The PDK used here is IHP SG13G2 with a modified .lib file: the timing, capacitance and power values were changed, while the .lef, .gds and wire RC files are unchanged. All results below are for the modified .lib, and differ from what the original PDK gives.

$ cat config.mk
export PLATFORM = ihp-sg13g2
export DESIGN_NAME = pms_ext_irq_ctrl
export DESIGN_NICKNAME = d
export VERILOG_FILES = /design/src/rtl/pms_top_pkg.sv /design/src/rtl/pms_irq_prio_arb.sv /design/src/rtl/pms_ext_irq_ctrl.sv
export SDC_FILE = /design/constraint.sdc
export NUM_CORES = 2
export LEC_CHECK = 0
export BUFFER_PORTS_ARGS = -buffer_cell sg13g2_buf_2
export CAP_MARGIN = 10
export CORE_MARGIN = 22
export CORE_UTILIZATION = 59
export DETAILED_ROUTE_END_ITERATION = 8
export LIB_FILES = /design/modified/sg13g2_stdcell_typ_1p20V_25C.lib
export PLACE_DENSITY = 0.87
export SYNTH_ARGS = -nofsm -noshare
export SYNTH_HDL_FRONTEND = slang
export SYNTH_SLANG_ARGS = --single-unit
$ cat constraint.sdc
create_clock -name clk_i -period 3 [get_ports clk_i]
set_input_delay 0.15 -clock clk_i [delete_from_list [all_inputs] [get_ports clk_i]]
set_output_delay 0.15 -clock clk_i [all_outputs]
set_load 0.005 [all_outputs]
$ cat src/rtl/pms_top_pkg.sv
// Shared PMS top-level types and constants for the external interrupt path.
package pms_top_pkg;

  localparam int unsigned NUM_EXT_INTERRUPTS = 222;
  localparam int unsigned NUM_EXT_IRQ_PMS    = NUM_EXT_INTERRUPTS;

  typedef enum logic {
    IRQ_LEVEL = 1'b0,
    IRQ_EDGE  = 1'b1
  } irq_mode_e;

  typedef logic [$clog2(NUM_EXT_INTERRUPTS)-1:0] ext_irq_id_t;

  // Keeps ID fields at least one bit wide for single-line builds.
  function automatic int unsigned id_width(input int unsigned n);
    return (n > 1) ? $clog2(n) : 1;
  endfunction

endpackage

$ cat src/rtl/pms_irq_prio_arb.sv
// Combinational interrupt arbiter: fixed lowest-index priority, or round-robin
// from a priority pointer when PMS_EXT_IRQ_RR_EN is defined.
module pms_irq_prio_arb
  import pms_top_pkg::*;
#(
  parameter int unsigned NUM  = NUM_EXT_IRQ_PMS,
  parameter int unsigned ID_W = id_width(NUM)
) (
  input  logic [NUM-1:0]  eligible_i,
`ifdef PMS_EXT_IRQ_RR_EN
  input  logic [ID_W-1:0] ptr_i,
`endif
  output logic [ID_W-1:0] win_id_o,
  output logic            found_o
);

`ifdef PMS_EXT_IRQ_RR_EN
  logic [ID_W-1:0] hi_id, lo_id;
  logic            hi_found, lo_found;
  logic [31:0]     ptr_ext;

  // Lowest eligible at or above the pointer wins; otherwise wrap to lowest overall.
  always_comb begin
    hi_id    = '0;
    lo_id    = '0;
    hi_found = 1'b0;
    lo_found = 1'b0;
    ptr_ext  = 32'(ptr_i);
    for (int k = NUM - 1; k >= 0; k--) begin
      if (eligible_i[k]) begin
        lo_id    = ID_W'(k);
        lo_found = 1'b1;
        if (32'(k) >= ptr_ext) begin
          hi_id    = ID_W'(k);
          hi_found = 1'b1;
        end
      end
    end
    win_id_o = hi_found ? hi_id : lo_id;
    found_o  = lo_found;
  end
`else
  always_comb begin
    win_id_o = '0;
    found_o  = 1'b0;
    for (int k = NUM - 1; k >= 0; k--) begin
      if (eligible_i[k]) begin
        win_id_o = ID_W'(k);
        found_o  = 1'b1;
      end
    end
  end
`endif

endmodule

$ cat src/rtl/pms_ext_irq_ctrl.sv
// External interrupt collector: sync, level/edge pending, in-service tracking and
// valid/ready presentation with EOI. PMS_EXT_IRQ_RR_EN selects round-robin priority.
module pms_ext_irq_ctrl
  import pms_top_pkg::*;
#(
  parameter int unsigned NUM_EXT_IRQ = NUM_EXT_IRQ_PMS,
  parameter int unsigned SYNC_STAGES = 2,
  parameter int unsigned ID_W        = id_width(NUM_EXT_IRQ)
) (
  input  logic                   clk_i,
  input  logic                   rst_ni,
  input  logic [NUM_EXT_IRQ-1:0] irq_i,
  input  logic [NUM_EXT_IRQ-1:0] enable_i,
  input  logic [NUM_EXT_IRQ-1:0] mode_i,
  output logic                   irq_valid_o,
  output logic [ID_W-1:0]        irq_id_o,
  input  logic                   irq_ready_i,
  input  logic                   eoi_valid_i,
  input  logic [ID_W-1:0]        eoi_id_i,
  output logic [NUM_EXT_IRQ-1:0] pending_o,
  output logic                   busy_o
);

  typedef enum logic {ST_IDLE, ST_PRESENT} state_e;

  logic [SYNC_STAGES-1:0][NUM_EXT_IRQ-1:0] sync_q;
  logic [NUM_EXT_IRQ-1:0] sync, prev_q;
  logic [NUM_EXT_IRQ-1:0] pend_q, pend_d, insvc_q, insvc_d;
  logic [NUM_EXT_IRQ-1:0] hs_vec, eoi_vec, eligible;
  logic                   hs, found;
  logic [ID_W-1:0]        win_id;
  state_e                 state_q;
  logic                   valid_q, busy_q;
  logic [ID_W-1:0]        id_q;

  always_ff @(posedge clk_i or negedge rst_ni) begin
    if (!rst_ni) begin
      sync_q <= '0;
      prev_q <= '0;
    end else begin
      sync_q <= {sync_q[SYNC_STAGES-2:0], irq_i};
      prev_q <= sync;
    end
  end

  assign sync = sync_q[SYNC_STAGES-1];
  assign hs   = valid_q & irq_ready_i;

  always_comb begin
    hs_vec  = '0;
    eoi_vec = '0;
    if (hs) hs_vec[id_q] = 1'b1;
    if (eoi_valid_i && (32'(eoi_id_i) < NUM_EXT_IRQ)) eoi_vec[eoi_id_i] = 1'b1;
  end

  // Edge lines: a fresh edge in the accept cycle outranks the handshake clear.
  always_comb begin
    pend_d = '0;
    for (int k = 0; k < NUM_EXT_IRQ; k++) begin
      if (irq_mode_e'(mode_i[k]) == IRQ_EDGE)
        pend_d[k] = (sync[k] & ~prev_q[k] & enable_i[k]) | (pend_q[k] & ~hs_vec[k]);
      else
        pend_d[k] = sync[k] & enable_i[k];
    end
  end

  // Handshake set is applied after EOI clear so it wins on a same-ID collision.
  assign insvc_d  = (insvc_q & ~eoi_vec) | hs_vec;
  assign eligible = pend_q & enable_i & ~insvc_q;

  always_ff @(posedge clk_i or negedge rst_ni) begin
    if (!rst_ni) begin
      pend_q  <= '0;
      insvc_q <= '0;
      busy_q  <= 1'b0;
    end else begin
      pend_q  <= pend_d;
      insvc_q <= insvc_d;
      busy_q  <= |insvc_d;
    end
  end

`ifdef PMS_EXT_IRQ_RR_EN
  logic [ID_W-1:0] ptr_q;

  always_ff @(posedge clk_i or negedge rst_ni) begin
    if (!rst_ni) begin
      ptr_q <= '0;
    end else if (hs) begin
      ptr_q <= (32'(id_q) == NUM_EXT_IRQ - 1) ? '0 : id_q + 1'b1;
    end
  end

  pms_irq_prio_arb #(
    .NUM  (NUM_EXT_IRQ),
    .ID_W (ID_W)
  ) u_arb (
    .eligible_i (eligible),
    .ptr_i      (ptr_q),
    .win_id_o   (win_id),
    .found_o    (found)
  );
`else
  pms_irq_prio_arb #(
    .NUM  (NUM_EXT_IRQ),
    .ID_W (ID_W)
  ) u_arb (
    .eligible_i (eligible),
    .win_id_o   (win_id),
    .found_o    (found)
  );
`endif

  // Once presented, the ID is never retracted; only the handshake ends PRESENT.
  always_ff @(posedge clk_i or negedge rst_ni) begin
    if (!rst_ni) begin
      state_q <= ST_IDLE;
      valid_q <= 1'b0;
      id_q    <= '0;
    end else begin
      case (state_q)
        ST_IDLE: begin
          if (found) begin
            id_q    <= win_id;
            valid_q <= 1'b1;
            state_q <= ST_PRESENT;
          end
        end
        ST_PRESENT: begin
          if (irq_ready_i) begin
            valid_q <= 1'b0;
            state_q <= ST_IDLE;
          end
        end
        default: begin
          valid_q <= 1'b0;
          state_q <= ST_IDLE;
        end
      endcase
    end
  end

  assign irq_valid_o = valid_q;
  assign irq_id_o    = id_q;
  assign pending_o   = pend_q;
  assign busy_o      = busy_q;

endmodule
$ cat ihp-sg13g2_excerpts/config.mk
# Some lines of ihp-sg13g2/config.mk
# A value set with ?= is a default, which the design's own settings replace.
export DONT_USE_CELLS += \
sg13g2_lgcp_1 \
sg13g2_sighold \
sg13g2_slgcp_1 \
sg13g2_dfrbp_2
export MIN_ROUTING_LAYER    ?= Metal2
export MAX_ROUTING_LAYER    ?= Metal5
$ cat ihp-sg13g2_excerpts/tech.lef
# Some lines of ihp-sg13g2/lef/sg13g2_tech.lef
LAYER Metal1
  TYPE ROUTING ;
  DIRECTION HORIZONTAL ;
  PITCH 0.42 ;
  WIDTH 0.16 ;
END Metal1
LAYER Metal2
  TYPE ROUTING ;
  DIRECTION VERTICAL ;
  PITCH 0.48 ;
  WIDTH 0.20 ;
END Metal2
LAYER Metal3
  TYPE ROUTING ;
  DIRECTION HORIZONTAL ;
  PITCH 0.42 ;
  WIDTH 0.20 ;
END Metal3
LAYER Metal4
  TYPE ROUTING ;
  DIRECTION VERTICAL ;
  PITCH 0.48 ;
  WIDTH 0.20 ;
END Metal4
LAYER Metal5
  TYPE ROUTING ;
  DIRECTION HORIZONTAL ;
  PITCH 0.42 ;
  WIDTH 0.20 ;
END Metal5
# Some lines of ihp-sg13g2/lef/sg13g2_stdcell.lef
SITE CoreSite
  CLASS CORE ;
  SIZE 0.48 BY 3.78 ;
END CoreSite
$ cat ihp-sg13g2_excerpts/setRC.tcl
# Some lines of ihp-sg13g2/setRC.tcl
# Resistance in kohm and capacitance in pF, per um of wire. Final timing uses extracted values instead.
set_layer_rc -layer Metal2 -resistance 2.53519E-03 -capacitance 1.69121E-04
set_layer_rc -layer Metal3 -resistance 1.54329E-03 -capacitance 1.82832E-04
set_layer_rc -layer Metal4 -resistance 6.31424E-04 -capacitance 1.66454E-04
set_layer_rc -layer Metal5 -resistance 6.84051E-04 -capacitance 8.57431E-05
set_wire_rc -signal -resistance 2.07259E-03 -capacitance 1.73072E-04
set_wire_rc -clock -resistance 2.48603E-03 -capacitance 1.44812E-04
$ cat ihp-sg13g2_excerpts/modified/cells.lib
/* modified .lib (not the original values) */
/* Excerpt of the modified library that the flow read. It holds, for a selection of cell families,
   the type with the most instances after synthesis. Some cells of the worst setup path after
   synthesis are included. Some of that path's arcs have their delay table, with only the index
   points near the path's slews and loads. Of an arc's conditions, only those that set its delay on
   the path are kept. Further tables are examples, with their first few index points only.
   Everything else is left out. */
/* /design/modified/sg13g2_stdcell_typ_1p20V_25C.lib (modified) */
library (sg13g2_stdcell_typ_1p20V_25C) {
  delay_model : table_lookup;
  capacitive_load_unit (1,pf);
  leakage_power_unit : "1pW";
  time_unit : "1ns";
  voltage_unit : "1V";
  input_threshold_pct_fall : 50;
  input_threshold_pct_rise : 50;
  nom_voltage : 1.2;
  output_threshold_pct_fall : 50;
  output_threshold_pct_rise : 50;
  slew_lower_threshold_pct_fall : 20;
  slew_lower_threshold_pct_rise : 20;
  slew_upper_threshold_pct_fall : 80;
  slew_upper_threshold_pct_rise : 80;
  power_lut_template (POWER_7x7ds1) {
    variable_1 : input_transition_time;
    variable_2 : total_output_net_capacitance;
  }
  lu_table_template (TIMING_DELAY_7x7ds1) {
    variable_1 : input_net_transition;
    variable_2 : total_output_net_capacitance;
  }
  power_lut_template (passive_POWER_7x1ds1) {
    variable_1 : input_transition_time;
  }
  cell (sg13g2_a21o_1) {
    area : 12.7008;
    pin (X) {
      direction : "output";
      function : "((A1*A2)+B1)";
      max_capacitance : 0.3;
      timing () {
        related_pin : "A2";
        timing_sense : positive_unate;
        timing_type : combinational;
        when : "!B1";
        cell_fall (TIMING_DELAY_7x7ds1) {
          index_1 ("0.0186, 0.0966, 0.174");
          index_2 ("0.001, 0.0234");
          values ( \
            "0.0633484, 0.103971", \
            "0.0830365, 0.124073", \
            "0.0967384, 0.138642" \
          );
        }
      }
    }
    pin (A1) {
      direction : "input";
      capacitance : 0.00217406;
    }
    pin (A2) {
      direction : "input";
      capacitance : 0.00224587;
    }
    pin (B1) {
      direction : "input";
      capacitance : 0.0021053;
    }
  }
  cell (sg13g2_a21oi_1) {
    area : 9.072;
    cell_leakage_power : 141.951;
    pin (Y) {
      direction : "output";
      function : "!((A1*A2)+B1)";
      max_capacitance : 0.3;
    }
    pin (A1) {
      direction : "input";
      capacitance : 0.00241114;
    }
    pin (A2) {
      direction : "input";
      capacitance : 0.00243959;
    }
    pin (B1) {
      direction : "input";
      capacitance : 0.00230263;
    }
  }
  cell (sg13g2_and2_1) {
    area : 9.072;
    cell_leakage_power : 114.216;
    pin (X) {
      direction : "output";
      function : "(A*B)";
      max_capacitance : 0.3;
    }
    pin (A) {
      direction : "input";
      capacitance : 0.00226288;
    }
    pin (B) {
      direction : "input";
      capacitance : 0.00225715;
    }
  }
  cell (sg13g2_and2_2) {
    area : 10.8864;
    pin (X) {
      direction : "output";
      function : "(A*B)";
      max_capacitance : 0.6;
      timing () {
        related_pin : "B";
        timing_sense : positive_unate;
        timing_type : combinational;
        cell_rise (TIMING_DELAY_7x7ds1) {
          index_1 ("0.0186, 0.0966");
          index_2 ("0.001, 0.0468, 0.078");
          values ( \
            "0.0691054, 0.131374, 0.166597", \
            "0.0959888, 0.158822, 0.194088" \
          );
        }
      }
    }
    pin (A) {
      direction : "input";
      capacitance : 0.00225939;
    }
    pin (B) {
      direction : "input";
      capacitance : 0.00227237;
    }
  }
  cell (sg13g2_and3_1) {
    area : 12.7008;
    pin (X) {
      direction : "output";
      function : "(A*B*C)";
      max_capacitance : 0.3;
      timing () {
        related_pin : "B";
        timing_sense : positive_unate;
        timing_type : combinational;
        cell_fall (TIMING_DELAY_7x7ds1) {
          index_1 ("0.0186, 0.0966");
          index_2 ("0.001, 0.0234");
          values ( \
            "0.0525262, 0.09864", \
            "0.0819984, 0.12895" \
          );
        }
      }
    }
    pin (A) {
      direction : "input";
      capacitance : 0.00225679;
    }
    pin (B) {
      direction : "input";
      capacitance : 0.00223782;
    }
    pin (C) {
      direction : "input";
      capacitance : 0.00224501;
    }
  }
  cell (sg13g2_buf_1) {
    area : 7.2576;
    cell_leakage_power : 71.7061;
    pin (X) {
      direction : "output";
      function : "A";
      max_capacitance : 0.3;
    }
    pin (A) {
      direction : "input";
      capacitance : 0.00233129;
    }
  }
  cell (sg13g2_buf_4) {
    area : 14.5152;
    pin (X) {
      direction : "output";
      function : "A";
      max_capacitance : 1.2;
      timing () {
        related_pin : "A";
        timing_sense : positive_unate;
        timing_type : combinational;
        cell_rise (TIMING_DELAY_7x7ds1) {
          index_1 ("0.0186, 0.0966");
          index_2 ("0.001, 0.0936");
          values ( \
            "0.0510211, 0.10546", \
            "0.0810446, 0.136335" \
          );
        }
      }
    }
    pin (A) {
      direction : "input";
      capacitance : 0.00381321;
    }
  }
  cell (sg13g2_buf_8) {
    area : 23.5872;
    pin (X) {
      direction : "output";
      function : "A";
      max_capacitance : 2.4;
      timing () {
        related_pin : "A";
        timing_sense : positive_unate;
        timing_type : combinational;
        cell_fall (TIMING_DELAY_7x7ds1) {
          index_1 ("0.0186, 0.0966");
          index_2 ("0.001, 0.1872, 0.312");
          values ( \
            "0.0453894, 0.0925805, 0.118297", \
            "0.0721426, 0.120205, 0.145965" \
          );
        }
      }
    }
    pin (A) {
      direction : "input";
      capacitance : 0.00882275;
    }
  }
  cell (sg13g2_dfrbpq_1) {
    area : 48.9888;
    cell_leakage_power : 592.199;
    pin (Q) {
      direction : "output";
      function : "IQ";
      max_capacitance : 0.3;
      timing () {
        related_pin : "CLK";
        timing_sense : non_unate;
        timing_type : rising_edge;
        cell_rise (TIMING_DELAY_7x7ds1) {
          index_1 ("0.0186, 0.0966, 0.174");
          index_2 ("0.001, 0.0234, 0.039");
          values ( \
            "0.12505, 0.177245, 0.211898", \
            "0.155106, 0.207762, 0.242507", \
            "0.175642, 0.2282, 0.262937" \
          );
        }
      }
    }
    pin (CLK) {
      direction : "input";
      capacitance : 0.00301895;
      internal_power () {
        rise_power (passive_POWER_7x1ds1) {
          index_1 ("0.0186, 0.0966, 0.174");
          values ( \
            "0.0109363, 0.0105539, 0.01058" \
          );
        }
      }
    }
    pin (D) {
      direction : "input";
      capacitance : 0.00154739;
    }
    pin (RESET_B) {
      direction : "input";
      capacitance : 0.00554446;
    }
    ff (IQ,IQN) {
      clear : "RESET_B'";
      clocked_on : "CLK";
      next_state : "D";
    }
  }
  cell (sg13g2_inv_1) {
    area : 5.4432;
    cell_leakage_power : 45.9923;
    pin (Y) {
      direction : "output";
      function : "!(A)";
      max_capacitance : 0.3;
      timing () {
        related_pin : "A";
        timing_sense : negative_unate;
        timing_type : combinational;
        cell_rise (TIMING_DELAY_7x7ds1) {
          index_1 ("0.0186, 0.0966, 0.174");
          index_2 ("0.001, 0.0234");
          values ( \
            "0.0113106, 0.0466933", \
            "0.0219084, 0.0700585", \
            "0.0272026, 0.0885665" \
          );
        }
      }
    }
    pin (A) {
      direction : "input";
      capacitance : 0.00255203;
    }
  }
  cell (sg13g2_mux2_1) {
    area : 18.144;
    cell_leakage_power : 283.29;
    pin (X) {
      direction : "output";
      function : "(!S*A0)+(S*A1)";
      max_capacitance : 0.3;
      timing () {
        related_pin : "A0";
        timing_sense : positive_unate;
        timing_type : combinational;
        cell_rise (TIMING_DELAY_7x7ds1) {
          index_1 ("0.0186, 0.0966, 0.174");
          index_2 ("0.001, 0.0234, 0.039");
          values ( \
            "0.0489904, 0.092782, 0.120308", \
            "0.0710123, 0.11501, 0.142596", \
            "0.0859981, 0.13055, 0.158224" \
          );
        }
      }
    }
    pin (A0) {
      direction : "input";
      capacitance : 0.00269713;
    }
    pin (A1) {
      direction : "input";
      capacitance : 0.00279807;
    }
    pin (S) {
      direction : "input";
      capacitance : 0.0048988;
    }
  }
  cell (sg13g2_nand2_1) {
    area : 7.2576;
    cell_leakage_power : 57.6844;
    pin (Y) {
      direction : "output";
      function : "!(A*B)";
      max_capacitance : 0.3;
      internal_power () {
        related_pin : "B";
        rise_power (POWER_7x7ds1) {
          index_1 ("0.0186, 0.0966, 0.174");
          index_2 ("0.001, 0.0234");
          values ( \
            "0.00138107, 0.00148553", \
            "0.00127306, 0.00138915", \
            "0.00135543, 0.00134549" \
          );
        }
      }
    }
    pin (A) {
      direction : "input";
      capacitance : 0.00225103;
    }
    pin (B) {
      direction : "input";
      capacitance : 0.00232293;
    }
  }
  cell (sg13g2_nand3_1) {
    area : 9.072;
    pin (Y) {
      direction : "output";
      function : "!(A*B*C)";
      max_capacitance : 0.3;
      timing () {
        related_pin : "A";
        timing_sense : negative_unate;
        timing_type : combinational;
        cell_fall (TIMING_DELAY_7x7ds1) {
          index_1 ("0.0186, 0.0966, 0.174");
          index_2 ("0.001, 0.0234");
          values ( \
            "0.0307507, 0.12617", \
            "0.0485944, 0.151957", \
            "0.0599432, 0.17663" \
          );
        }
      }
    }
    pin (A) {
      direction : "input";
      capacitance : 0.00224622;
    }
    pin (B) {
      direction : "input";
      capacitance : 0.0023474;
    }
    pin (C) {
      direction : "input";
      capacitance : 0.00232375;
    }
  }
  cell (sg13g2_nor2_1) {
    area : 7.2576;
    cell_leakage_power : 55.5587;
    pin (Y) {
      direction : "output";
      function : "!(A+B)";
      max_capacitance : 0.3;
    }
    pin (A) {
      direction : "input";
      capacitance : 0.00291905;
    }
    pin (B) {
      direction : "input";
      capacitance : 0.0028023;
    }
  }
  cell (sg13g2_nor4_1) {
    area : 10.8864;
    pin (Y) {
      direction : "output";
      function : "!(A+B+C+D)";
      max_capacitance : 0.3;
      timing () {
        related_pin : "A";
        timing_sense : negative_unate;
        timing_type : combinational;
        cell_rise (TIMING_DELAY_7x7ds1) {
          index_1 ("0.0186, 0.0966");
          index_2 ("0.001, 0.0234, 0.039");
          values ( \
            "0.081109, 0.267821, 0.396179", \
            "0.0988127, 0.286071, 0.414753" \
          );
        }
      }
    }
    pin (A) {
      direction : "input";
      capacitance : 0.00286728;
    }
    pin (B) {
      direction : "input";
      capacitance : 0.00288288;
    }
    pin (C) {
      direction : "input";
      capacitance : 0.00285344;
    }
    pin (D) {
      direction : "input";
      capacitance : 0.00271929;
    }
  }
  cell (sg13g2_o21ai_1) {
    area : 9.072;
    cell_leakage_power : 78.5168;
    pin (Y) {
      direction : "output";
      function : "!((A1+A2)*B1)";
      max_capacitance : 0.3;
      timing () {
        related_pin : "A1";
        timing_sense : negative_unate;
        timing_type : combinational;
        cell_rise (TIMING_DELAY_7x7ds1) {
          index_1 ("0.0186, 0.0966, 0.174");
          index_2 ("0.001, 0.0234, 0.039");
          values ( \
            "0.0394365, 0.13194, 0.195281", \
            "0.0562555, 0.151059, 0.214566", \
            "0.0671916, 0.167421, 0.231161" \
          );
        }
      }
      internal_power () {
        related_pin : "B1";
        rise_power (POWER_7x7ds1) {
          index_1 ("0.0186, 0.0966, 0.174");
          index_2 ("0.001, 0.0234, 0.039");
          values ( \
            "0.00103568, 0.00134975, 0.00134509", \
            "0.000941892, 0.00120541, 0.00122924", \
            "0.00103257, 0.00111695, 0.00120034" \
          );
        }
      }
    }
    pin (A1) {
      direction : "input";
      capacitance : 0.00252866;
    }
    pin (A2) {
      direction : "input";
      capacitance : 0.00250545;
    }
    pin (B1) {
      direction : "input";
      capacitance : 0.00240722;
    }
  }
  cell (sg13g2_or2_1) {
    area : 9.072;
    cell_leakage_power : 85.0223;
    pin (X) {
      direction : "output";
      function : "(A+B)";
      max_capacitance : 0.3;
      timing () {
        related_pin : "A";
        timing_sense : positive_unate;
        timing_type : combinational;
        cell_rise (TIMING_DELAY_7x7ds1) {
          index_1 ("0.0186, 0.0966");
          index_2 ("0.001, 0.0234");
          values ( \
            "0.032129, 0.0697344", \
            "0.0533123, 0.091216" \
          );
        }
      }
    }
    pin (A) {
      direction : "input";
      capacitance : 0.00227125;
    }
    pin (B) {
      direction : "input";
      capacitance : 0.00211335;
    }
  }
}
(results with the modified .lib)
Cells and area after synthesis, for the excerpt's cell types --
Instances and area:
- dfrbpq_1 | number 1121, area 54916.4 um^2
- nand2_1 | number 624, area 4528.7 um^2
- o21ai_1 | number 378, area 3429.2 um^2
- nand3_1 | number 364, area 3302.2 um^2
- buf_1 | number 272, area 1974.1 um^2
- nor2_1 | number 268, area 1945.0 um^2
- a21oi_1 | number 100, area 907.2 um^2
- a21o_1 | number 94, area 1193.9 um^2
- inv_1 | number 94, area 511.7 um^2
- and2_1 | number 70, area 635.0 um^2
- nor4_1 | number 47, area 511.7 um^2
- buf_4 | number 20, area 290.3 um^2
- or2_1 | number 18, area 163.3 um^2
- buf_8 | number 17, area 401.0 um^2
- and3_1 | number 9, area 114.3 um^2
- mux2_1 | number 3, area 54.4 um^2
- and2_2 | number 3, area 32.7 um^2
- types not in the excerpt (19) | number 736, area 8508.9 um^2
- total | number 4238, area 83420.0 um^2

Slew, load and delay along the worst setup path after synthesis --
No wires, ideal clock.
Launch: path type input port to flip-flop, input arrival 0.1500 ns
Arcs:
- buf_8 | arc A -> X, edges fall -> fall, input transition 0.0000 ns, fanout 8, load capacitance 0.0209 pF, cell delay 0.0440 ns
- and3_1 | arc B -> X, edges fall -> fall, input transition 0.0164 ns, fanout 1, load capacitance 0.0036 pF, cell delay 0.0572 ns
- buf_4 | arc A -> X, edges fall -> fall, input transition 0.0194 ns, fanout 3, load capacitance 0.0068 pF, cell delay 0.0482 ns
- a221oi_1 | arc B2 -> Y, edges fall -> rise, input transition 0.0149 ns, fanout 1, load capacitance 0.0040 pF, cell delay 0.0834 ns
- buf_4 | arc A -> X, edges rise -> rise, input transition 0.0750 ns, fanout 2, load capacitance 0.0357 pF, cell delay 0.0934 ns
- buf_16 | arc A -> X, edges rise -> rise, input transition 0.0387 ns, fanout 10, load capacitance 0.0278 pF, cell delay 0.0511 ns
- and2_2 | arc B -> X, edges rise -> rise, input transition 0.0157 ns, fanout 1, load capacitance 0.0090 pF, cell delay 0.0790 ns
- buf_8 | arc A -> X, edges rise -> rise, input transition 0.0300 ns, fanout 7, load capacitance 0.0183 pF, cell delay 0.0491 ns
- nand2_2 | arc A -> Y, edges rise -> fall, input transition 0.0167 ns, fanout 1, load capacitance 0.0022 pF, cell delay 0.0209 ns
- a21o_1 | arc A2 -> X, edges fall -> fall, input transition 0.0186 ns, fanout 2, load capacitance 0.0045 pF, cell delay 0.0696 ns
- nor4_1 | arc A -> Y, edges fall -> rise, input transition 0.0200 ns, fanout 1, load capacitance 0.0023 pF, cell delay 0.0920 ns
- and4_1 | arc D -> X, edges rise -> rise, input transition 0.0712 ns, fanout 1, load capacitance 0.0023 pF, cell delay 0.1306 ns
- and4_1 | arc C -> X, edges rise -> rise, input transition 0.0292 ns, fanout 1, load capacitance 0.0023 pF, cell delay 0.1154 ns
- nand3_1 | arc A -> Y, edges rise -> fall, input transition 0.0292 ns, fanout 1, load capacitance 0.0016 pF, cell delay 0.0356 ns
At the end point: arrival 1.1194 ns, data required time 2.9033 ns, slack 1.7839 ns

(results with the modified .lib)
==> summary.txt <==
Status
  • Status: complete, but fails checks
  • Failing checks: max-fanout violations

Floorplanning
  • Die area: between 0.15 and 0.2 mm^2
  • Die height: 420 um
  • Row cnt: 99
  • Top-level I/O count: 910
  • Die W: between 400 and 500 um
  • Starting Density: 59.3%
  • Total core area: 0.141 mm^2
  • Tapcell count: 0

Clock tree
  • CTS clk-pin slew, worst paths: approximately 20 ps
  • CTS resizes: 0
  • Clk root buf: buf_16
  • TritonCTS Buffers: between 150 and 200
  • Clk Latency, worst-skew pair: 290 ps
  • CTS tree: done
  • # clock sinks: between 1000 and 1500
  • CTS HTree Levels: 5
  • Deepest clock path buffer count: 4

Pwr
  • Reg power frac: a little under three fifths
  • Comb pwr share: between 10% and 20%
  • Power, Total: a little under 40 mW
  • Sw Share: 21.9%
  • Power share of the clock group: 33.6%
  • Max VDD drop: 7540 uV
  • PwrDens: 355 mW/mm^2
  • LEAKAGE: 2500 nW
  • Internal power: roughly 31 mW
  • Switch Pwr: approximately 8.7 mW

Critical path
  • Slowest cell on crit path: nand2_1
  • CP Launch Type: input port
  • Crit-path max FO: 8
  • CP bufs+invs: 3
  • CP most frequent cell: nand2_1
  • Crit Path Class: input port to flip-flop
  • Cell Chain, Critical Path: dlygate4sd3_1, buf_2, buf_1, nand2_1, nor2_1, nand2_1, o21ai_1, nand2b_1, nor4_1, nand4_1, nor3_2, nand3_1
  • Cell family with most CP delay: simple AND/OR/NAND/NOR gates
  • Crit end category: flip-flop
  • CP required: 3190 ps
  • Crit path DAT: ~2300 ps
  • Slowest Stage Delay on Critical Path: around 430 ps

STA
  • RSZ-0062 raised after global routing: false
  • Sum Neg Setup Slack: 0 ps
  • Slew HR: roughly three quarters
  • Max-fanout violation count: 1
  • Min Hold Slack: ~140 ps
  • Final Setup Violations: 0
  • Hold Vio Cnt, Final: 0
  • Fin crit period: slightly above 2000 ps
  • Final period utilization: 68.9%
  • Final Max Slew Viols: 0
  • Slew @ Worst Pin: around 600 ps
  • Fmax: 0.484 GHz
  • Clk_skew: 11.1 ps

Routing
  • Post-detailed-route wirelength per cell: approximately 52 um
  • WL Metal2: around 140000 um
  • WL Metal4: 44100 um
  • Vias/cell: between 7 and 8
  • DRC: 0
  • DR iter-0 viols: approximately 5400
  • Detailed Route WL: a little over 300000 um
  • Total number of vias: 45800
  • TritonRoute pass-1 iters: 5
  • Routed wl Metal3: between 100000 and 150000 um
  • ANT nets after route: 0

Finish
  • Layout cell share with drive strength beyond 1: 19.3%
  • # fillers: between 4000 and 5000
  • Nets: 6637
  • Area growth syn-to-layout: 33.8%
  • Final Cell Area: around 0.11 mm^2

Logic synthesis
  • Top post-synthesis cells by area: dfrbpq_1 66%, nand2_1 5.4%, o21ai_1 4.1%
  • Predominant post-synthesis flop cell: dfrbpq_1
  • Register bit total from synthesis: around 1100
  • Count leader, synth: dfrbpq_1
  • Share of the synthesized area in the top cell type: between 60% and 70%
  • Largest area contributor in the netlist: dfrbpq_1
  • YS warnings: 1
  • Syn_nets: between 4000 and 5000
  • Netlist Area Pre-Place: roughly 0.083 mm^2
  • Register area share after synthesis: approximately two thirds
  • Mean cell area of the mapped netlist: 19.7 um^2
  • Netlist cell types: 36
  • Post-synth top cells: 1121 x dfrbpq_1, 624 x nand2_1, 378 x o21ai_1, 364 x nand3_1, 272 x buf_1
  • Mapped Cells: roughly 4200

Global routing
  • Grt ovf: 0
  • Initial antenna violation count: 3
  • Largest net degree at the start of global routing: 17
  • GRT Overall Usage: about 22%
  • First-pass GRT wire length: approximately 420000 um
  • Vias in the first global route: 42600

Place
  • RePlAce Congestion: 0.645
  • Port Buffers: just over 900
  • Dpl cell area: approximately 0.09 mm^2
  • Dpl hpwl: 212000 um

Job
  • Maxcap violations: 0

Hold path
  • Hold crit path type: input port to flip-flop
## area by class of cell
cell class              count  area (um^2)  area share, %
diodes                      2         10.9        0.00976
clock buffers             204         9220           8.26
clock inverters             1         18.1         0.0163
inverters                  94          512          0.458
multi-input cells        2593        24000           21.5
flip-flops and latches   1121        54900           49.2
repair buffers           1959        22900           20.5
## routing by layer
layer	track usage, %	share of wire [%]	vias to the layer above
Metal1	-	-	18600
Metal2	52.7	45	22500
Metal3	31.7	40	4434
Metal4	6.11	14	271
Metal5	0.403	1.0	-
## worst register-to-register path, stage by stage, from the launching register on
cell      delay [ps]
dfrbpq_1         150
and2_1           100
buf_1            100
nand3_1          210
buf_1            250
nor2_1            90
nand2b_1         110
nor4_1           160
and4_1           210
nand4_1          200
nor3_2           110
nand3_1           60
## state kept, by name (all words and copies together) (netlist names)
register	count
insvc_q	222
irq_id_o	8
pending_o	222
state_q	1
sync_q	222
irq_valid_o	1
prev_q	222
busy_o	1
sync	222
## cells by family after synthesis
logic type	count (synthesis)	synth area share (%)
and+or+nand+nor	1984	21.6
DFF	1121	65.8
AOI/OAI and AO/OA	606	7.14
buffers and inverters	524	5.39
muxes	3	0.0653
## power groups by stage
stage               combinational (mW)  sequential, mW  clock, mW
floorplan                         1.75            21.6          0
global placement                  3.13            21.9          0
detailed placement                3.24            21.9          0
CTS                               3.95            21.8       12.8
global route                      4.47            22.0       13.7
finish                            4.31            22.0       13.3
## layout by cell type, fill, tap and decap left out, types with 100 or more instances in the layout
cell / netlist / layout
buf_2: 115 / 912
nand3b_1: 242 / 242
o21ai_1: 378 / 378
nand3_1: 364 / 364
dlygate4sd3_1: 0 / 774
nand4_1: 100 / 100
nor2_1: 268 / 268
buf_1: 272 / 273
nand2_1: 624 / 624
buf_16: 6 / 203
a21oi_1: 100 / 100
dfrbpq_1: 1121 / 1121
nand2b_1: 111 / 111
## worst paths after layout
kind,slack [ps],cells past startpoint,startpoint,end
setup / recovery,930,12,eoi_id_i[0],busy_o
hold / removal,140,5,eoi_id_i[1],insvc_q[205]
setup reg to reg,1170,11,irq_valid_o,busy_o
hold reg to reg,150,0,sync_q[139],sync[139]
max in group asynchronous,1830,6,rst_ni,sync[16]
min in group asynchronous,180,2,rst_ni,sync[63]
## stage by stage
stage,instances,util (%),setup WS [ps]
CTS,5972,79.3,1170
detailed placement,4993,63.8,981
global route,5974,79.3,1090
floorplan,4238,-,1780
global placement,4993,63.8,1070
finish,5974,79.3,932
## what timing repair did
action                                 CTS  global route
endpoints found under the hold margin  447             0
setup buffers                            0             0
hold buffers                           774             0
Power figures use the tool's default switching activity.
